==> src/rtl/ccr_unit_pkg.sv <==
// Shared flag-bit and jump-type definitions for the condition-code register and the branch unit.
package ccr_unit_pkg;

    localparam int FLAG_Z    = 0;
    localparam int FLAG_N    = 1;
    localparam int FLAG_C    = 2;
    localparam int FLAG_V    = 3;
    localparam int NUM_FLAGS = 4;

    typedef logic [NUM_FLAGS-1:0] flags_t;

    typedef enum logic [1:0] {
        JT_JZ  = 2'b00,
        JT_JN  = 2'b01,
        JT_JC  = 2'b10,
        JT_JMP = 2'b11
    } jmp_type_e;

    // A taken conditional jump consumes the flag it tested; JMP tests nothing.
    function automatic logic jmp_consumes(input logic [1:0] jt, input int bit_idx);
        return (jt != JT_JMP) && (int'(jt) == bit_idx);
    endfunction

endpackage

==> src/rtl/ccr_unit_if.sv <==
// Pipeline-side request/response bundle of the condition-code register.
interface ccr_unit_if #(
    parameter int SHADOW_DEPTH = 2
);
    import ccr_unit_pkg::*;

    localparam int CNT_W = $clog2(SHADOW_DEPTH + 1);

    logic             stall;
    flags_t           alu_flags;
    flags_t           alu_flags_we;
    logic             setc;
    logic             clrc;
    logic             jmp_taken;
    logic [1:0]       jmp_type;
    logic             int_save;
    logic             rti_restore;
    flags_t           ccr;
    flags_t           ccr_fwd;
    logic [CNT_W-1:0] shadow_count;
    logic             shadow_ovf;
    logic             shadow_unf;

    modport master (
        output stall, alu_flags, alu_flags_we, setc, clrc, jmp_taken, jmp_type,
               int_save, rti_restore,
        input  ccr, ccr_fwd, shadow_count, shadow_ovf, shadow_unf
    );

    modport slave (
        input  stall, alu_flags, alu_flags_we, setc, clrc, jmp_taken, jmp_type,
               int_save, rti_restore,
        output ccr, ccr_fwd, shadow_count, shadow_ovf, shadow_unf
    );

endinterface

==> src/rtl/ccr_shadow_stack.sv <==
// LIFO of flag snapshots for interrupt nesting, with sticky overflow/underflow indicators.
module ccr_shadow_stack #(
    parameter int DEPTH = 2,
    parameter int WIDTH = 4,
    parameter int CNT_W = $clog2(DEPTH + 1)
) (
    input  logic             clk,
    input  logic             rst_n,
    input  logic             push,
    input  logic             pop,
    input  logic [WIDTH-1:0] push_data,
    output logic [WIDTH-1:0] top_data,
    output logic             top_valid,
    output logic [CNT_W-1:0] count,
    output logic             ovf,
    output logic             unf
);
    logic [WIDTH-1:0] entries [DEPTH];
    logic [CNT_W-1:0] count_reg;
    logic             ovf_reg;
    logic             unf_reg;
    logic             full;
    logic             empty;
    logic             push_ok;
    logic             pop_ok;

    assign full    = (count_reg == CNT_W'(DEPTH));
    assign empty   = (count_reg == '0);
    // Pop takes precedence over a simultaneous push.
    assign pop_ok  = pop && !empty;
    assign push_ok = push && !pop && !full;

    genvar gi;
    generate
        for (gi = 0; gi < DEPTH; gi++) begin : g_entry
            logic [WIDTH-1:0] entry_reg;
            always_ff @(posedge clk or negedge rst_n) begin
                if (!rst_n)
                    entry_reg <= '0;
                else if (push_ok && count_reg == CNT_W'(gi))
                    entry_reg <= push_data;
            end
            assign entries[gi] = entry_reg;
        end
    endgenerate

    always_ff @(posedge clk or negedge rst_n) begin
        if (!rst_n) begin
            count_reg <= '0;
            ovf_reg   <= 1'b0;
            unf_reg   <= 1'b0;
        end else begin
            if (pop_ok)
                count_reg <= count_reg - CNT_W'(1);
            else if (push_ok)
                count_reg <= count_reg + CNT_W'(1);
            if (pop && empty)
                unf_reg <= 1'b1;
            if (push && !pop && full)
                ovf_reg <= 1'b1;
        end
    end

    always_comb begin
        top_data = '0;
        for (int i = 0; i < DEPTH; i++)
            if (count_reg == CNT_W'(i + 1))
                top_data = entries[i];
    end

    assign top_valid = !empty;
    assign count     = count_reg;
    assign ovf       = ovf_reg;
    assign unf       = unf_reg;

endmodule

==> src/rtl/ccr_unit.sv <==
// Condition-code register: merges ALU, carry set/clear and jump-consume updates,
// with a combinational bypass and an interrupt shadow stack.
module ccr_unit
    import ccr_unit_pkg::*;
#(
    parameter int SHADOW_DEPTH = 2
) (
    input  logic      clk,
    input  logic      rst_n,
    ccr_unit_if.slave bus
);
    localparam int CNT_W = $clog2(SHADOW_DEPTH + 1);

    flags_t           ccr_reg;
    flags_t           merge_next;
    flags_t           ccr_next;
    flags_t           top_data;
    logic             top_valid;
    logic             push;
    logic             pop;
    logic [CNT_W-1:0] count;
    logic             ovf;
    logic             unf;

    // Per-bit merge, lowest priority applied first so later sources override.
    genvar gi;
    generate
        for (gi = 0; gi < NUM_FLAGS; gi++) begin : g_flag
            logic bit_next;
            always_comb begin
                bit_next = ccr_reg[gi];
                if (bus.jmp_taken && jmp_consumes(bus.jmp_type, gi))
                    bit_next = 1'b0;
                if (bus.alu_flags_we[gi])
                    bit_next = bus.alu_flags[gi];
                if (gi == FLAG_C) begin
                    if (bus.clrc)
                        bit_next = 1'b0;
                    else if (bus.setc)
                        bit_next = 1'b1;
                end
            end
            assign merge_next[gi] = bit_next;
        end
    endgenerate

    always_comb begin
        ccr_next = merge_next;
        if (bus.stall)
            ccr_next = ccr_reg;
        else if (bus.rti_restore && top_valid)
            ccr_next = top_data;
    end

    // A restore in the same cycle as a save wins; the save is discarded.
    assign pop  = bus.rti_restore && !bus.stall;
    assign push = bus.int_save && !bus.rti_restore && !bus.stall;

    always_ff @(posedge clk or negedge rst_n) begin
        if (!rst_n)
            ccr_reg <= '0;
        else
            ccr_reg <= ccr_next;
    end

    ccr_shadow_stack #(
        .DEPTH (SHADOW_DEPTH),
        .WIDTH (NUM_FLAGS),
        .CNT_W (CNT_W)
    ) u_shadow (
        .clk       (clk),
        .rst_n     (rst_n),
        .push      (push),
        .pop       (pop),
        .push_data (ccr_next),
        .top_data  (top_data),
        .top_valid (top_valid),
        .count     (count),
        .ovf       (ovf),
        .unf       (unf)
    );

    assign bus.ccr          = ccr_reg;
    assign bus.ccr_fwd      = ccr_next;
    assign bus.shadow_count = count;
    assign bus.shadow_ovf   = ovf;
    assign bus.shadow_unf   = unf;

endmodule
==> src/flat_wrapper.sv <==
// flat-port wrapper written by rule: the top's interface ports become plain ports
module ccr_unit_flat import ccr_unit_pkg::*;
#(
    parameter int SHADOW_DEPTH = 2
)
  (clk, rst_n, bus_stall, bus_alu_flags, bus_alu_flags_we, bus_setc, bus_clrc, bus_jmp_taken, bus_jmp_type, bus_int_save, bus_rti_restore, bus_ccr, bus_ccr_fwd, bus_shadow_count, bus_shadow_ovf, bus_shadow_unf);
  ccr_unit_if #(.SHADOW_DEPTH(SHADOW_DEPTH)) bus_i ();
  input  logic clk;
  input  logic rst_n;
  input wire logic [$bits(bus_i.stall)-1:0] bus_stall;
  input wire logic [$bits(bus_i.alu_flags)-1:0] bus_alu_flags;
  input wire logic [$bits(bus_i.alu_flags_we)-1:0] bus_alu_flags_we;
  input wire logic [$bits(bus_i.setc)-1:0] bus_setc;
  input wire logic [$bits(bus_i.clrc)-1:0] bus_clrc;
  input wire logic [$bits(bus_i.jmp_taken)-1:0] bus_jmp_taken;
  input wire logic [$bits(bus_i.jmp_type)-1:0] bus_jmp_type;
  input wire logic [$bits(bus_i.int_save)-1:0] bus_int_save;
  input wire logic [$bits(bus_i.rti_restore)-1:0] bus_rti_restore;
  output wire logic [$bits(bus_i.ccr)-1:0] bus_ccr;
  output wire logic [$bits(bus_i.ccr_fwd)-1:0] bus_ccr_fwd;
  output wire logic [$bits(bus_i.shadow_count)-1:0] bus_shadow_count;
  output wire logic [$bits(bus_i.shadow_ovf)-1:0] bus_shadow_ovf;
  output wire logic [$bits(bus_i.shadow_unf)-1:0] bus_shadow_unf;
  assign bus_i.stall = bus_stall;
  assign bus_i.alu_flags = bus_alu_flags;
  assign bus_i.alu_flags_we = bus_alu_flags_we;
  assign bus_i.setc = bus_setc;
  assign bus_i.clrc = bus_clrc;
  assign bus_i.jmp_taken = bus_jmp_taken;
  assign bus_i.jmp_type = bus_jmp_type;
  assign bus_i.int_save = bus_int_save;
  assign bus_i.rti_restore = bus_rti_restore;
  assign bus_ccr = bus_i.ccr;
  assign bus_ccr_fwd = bus_i.ccr_fwd;
  assign bus_shadow_count = bus_i.shadow_count;
  assign bus_shadow_ovf = bus_i.shadow_ovf;
  assign bus_shadow_unf = bus_i.shadow_unf;
  ccr_unit #(.SHADOW_DEPTH(SHADOW_DEPTH)) u_core (.clk(clk), .rst_n(rst_n), .bus(bus_i));
endmodule
==> config.mk <==
export PLATFORM = ihp-sg13g2
export DESIGN_NAME = ccr_unit_flat
export DESIGN_NICKNAME = d
export VERILOG_FILES = /design/src/rtl/ccr_unit_pkg.sv /design/src/rtl/ccr_unit_if.sv /design/src/rtl/ccr_shadow_stack.sv /design/src/rtl/ccr_unit.sv /design/src/flat_wrapper.sv
export SDC_FILE = /design/constraint.sdc
export NUM_CORES = 1
export LEC_CHECK = 0
export ABC_AREA = 1
export CAP_MARGIN = 30
export CORE_AREA = 20 20 83 86
export DETAILED_ROUTE_END_ITERATION = 12
export DIE_AREA = 0 0 103 106
export DONT_BUFFER_PORTS = 1
export PLACE_DENSITY = 0.66
export SLEW_MARGIN = 20
export SYNTH_ARGS = -nofsm -noshare
export SYNTH_HDL_FRONTEND = slang
export SYNTH_HIERARCHICAL = 1
export SYNTH_SLANG_ARGS = --single-unit
==> constraint.sdc <==
create_clock -name clk -period 1.2 [get_ports clk]
set_input_delay 0.12 -clock clk [delete_from_list [all_inputs] [get_ports clk]]
set_output_delay 0.12 -clock clk [all_outputs]
set_load 0.1 [all_outputs]
==> metrics <==
outcome complete, but fails checks; failing checks negative setup slack; Compound-Gate Fraction of Synth Area 9.22%; I/O pin cnt 30; Filler cells 234; starting density of the core approximately 43%; first-pass GRT wire length roughly 5300 µm; tap cells 0; Yosys reg bits 16; max-slew headroom at the worst pin 82.7%; gpl congestion ~0.53; Metal3 WL 1460 µm; slowest CP cell dfrbpq_2; most common cell after layout, fill and taps aside nand2_1; Core Box Area 3770 µm²; Hold Buf Count CTS 0; Fmax achieved about 780 MHz; n_diodes 0; final core occ between 50% and 60%; CP Cell Sequence inv_4 -> nor2_2 -> buf_1 -> nand2_1 -> o21ai_1 -> nor2b_2 -> a21oi_2 -> a21oi_2 -> buf_8; Arr. time, crit path 1.16 ns; H-tree depth 2; First DRT Iteration DRCs 33; worst-margin pin slew 0.433 ns; die height around 110 µm; synth-to-layout area growth 22.8%; Hold Path Class in2async; main combinational cell family by area after synthesis simple AND/OR/NAND/NOR gates; drt pass-1 iters 4; Top Metal Used Metal4; CTS root buf buf_2; post-route DRC violation count 0; total number of vias 853; grt total ovfl 0; final worst setup slack -0.0761 ns; final hold violation count 0; CP dominant cell by count a21oi_2; Leakage 119 nW; num rows 16; worst clock skew ~0.004 ns; worst-path maximum fanout 6; die width 103 µm; simple-gate share of the synthesized area between 30% and 40%; post-synthesis xor/xnor area fraction 0%; Startpoint Class register; clk buf depth 2; WL final ~3400 µm; TritonCTS clock tree done; DRT Metal2 WL 1790 µm; PortBufs 0; post-DP HPWL around 2500 µm; P per Cell Area 1040 nW/µm²; post-route ant nets 0; CP Class reg2out; Total Routing Usage GR about 4.5%; Syn Nets 135; pin count of the biggest net entering global routing 17; die area between 10000 and 15000 µm²; Final Critical Period between 1 and 1.5 ns; Critical Path End Type output port; WL per Instance around 22 µm; register area share after synthesis between 40% and 50%; Fin Hold WS 0.0278 ns; vias per cell around 5.6; Cells after Synth 117; Mean Syn Cell Area 13.8 µm²; Power, Total roughly 2.1 mW; CTS Buf Count 5; Clk Latency, worst-skew pair 0.18 ns; max reg flops 8; Net count, final roughly 170; antenna violations before repair 0; Final setup viols 8; most frequent cells in the layout nand2_1 (34), buf_1 (24), inv_1 (14); setup TNS -0.172 ns; vias in the first global route approximately 850; pins over their fanout limit 0; crit-path max cell delay 0.22 ns; Unique masters post-synth 18; final worst path period share 106%; dpl ws between 0.09 and 0.1 ns; worst path required time ~1.1 ns; mux cell area share after synthesis 0%; share of cells above drive strength 1 between 20% and 30%; Metal4 wire length approximately 130 µm; Max IR drop VDD ~7000 µV; Max Slew Vio Count 0; YS warnings 5; Worst-path clk slew 0.06 ns; Cell Area, Synth between 1500 and 2000 µm²; RSZ-0062 raised after global routing yes; clk sinks 16; reported max-cap violation count 0
[per-layer routing]
metal | vias to the layer above | track usage (%)
Metal5 | - | 0
Metal2 | 386 | 12.5
Metal3 | 19 | 6.35
Metal4 | 0 | 0.230
Metal1 | 448 | -
[path summary, 6_finish.rpt]
kind                                                from                                       to  slack [ns]  cells past startpoint
worst max-delay path            u_core/u_shadow/count[0]                           bus_ccr_fwd[3]       -0.08                      9
worst min-delay path                               rst_n                        u_core/bus.ccr[3]        0.03                      0
worst max register to register  u_core/u_shadow/count[0]  u_core/u_shadow/g_entry[0].entry_reg[1]       -0.02                     10
worst min register to register       u_core/u_shadow/unf                      u_core/u_shadow/unf        0.29                      1
max in group asynchronous                          rst_n                      u_core/u_shadow/unf        1.15                      0
min in group clk                               bus_stall                        u_core/bus.ccr[2]        0.09                      2
[logic make-up (layout without fill, tap and decap cells)]
| kind of cell | after synthesis | after routing |
|---|---|---|
| compound gates | 16 | 16 |
| buf+inv | 18 | 53 |
| flops | 16 | 16 |
| simple gates | 67 | 67 |
[cells in the mapped netlist, drive strengths merged]
cell type	number	area [µm²]
o21ai	7	63.5
nor2b	3	27.2
nor3	1	9.07
inv	17	99.8
nand3	12	109
and3	2	25.4
nand3b	1	12.7
dfrbpq	16	784
a21o	1	12.7
nor2	4	39.9
buf	1	23.6
a21oi	8	72.6
nand2b	2	18.1
nand2	42	316
[timing repair]
| action | CTS | global route |
|---|---|---|
| resized for setup | 6 | 5 |
| pin swaps | 4 | 6 |
| setup buffers | 7 | 5 |
| endpoints found under the setup margin | 4 | 10 |
[through the flow]
| step | std cells | instance area, µm² |
|---|---|---|
| 6_report | 152 | 1980 |
| 5_1_grt | 152 | 1980 |
| 4_1_cts | 149 | 1940 |
| 3_5_place_dp | 134 | 1780 |
| 3_3_place_gp | 134 | 1780 |
| 2_1_floorplan | 117 | 1640 |
[worst max-delay path: cells and delay by family, from the launching register on]
kind / cells / cell delay [ns]
compound gates: 3 / 0.19
simple gates: 3 / 0.28
flops: 1 / 0.22
buf+inv: 3 / 0.27
[power by group]
group	switching, mW	total, mW	internal (mW)
registers	0.0677	1.03	0.965
logic	0.561	0.796	0.235
clock network	0.126	0.236	0.110
[layout make-up]
| cell class | instances | area [µm²] | area share [%] |
|---|---|---|---|
| Clock buffer | 8 | 67.1 | 3.39 |
| Timing Repair Buffer | 28 | 274 | 13.8 |
| Inverter | 17 | 102 | 5.13 |
| Sequential cell | 16 | 789 | 39.8 |
| Multi-Input combinational cell | 83 | 749 | 37.8 |
Power figures use the tool's default switching activity.
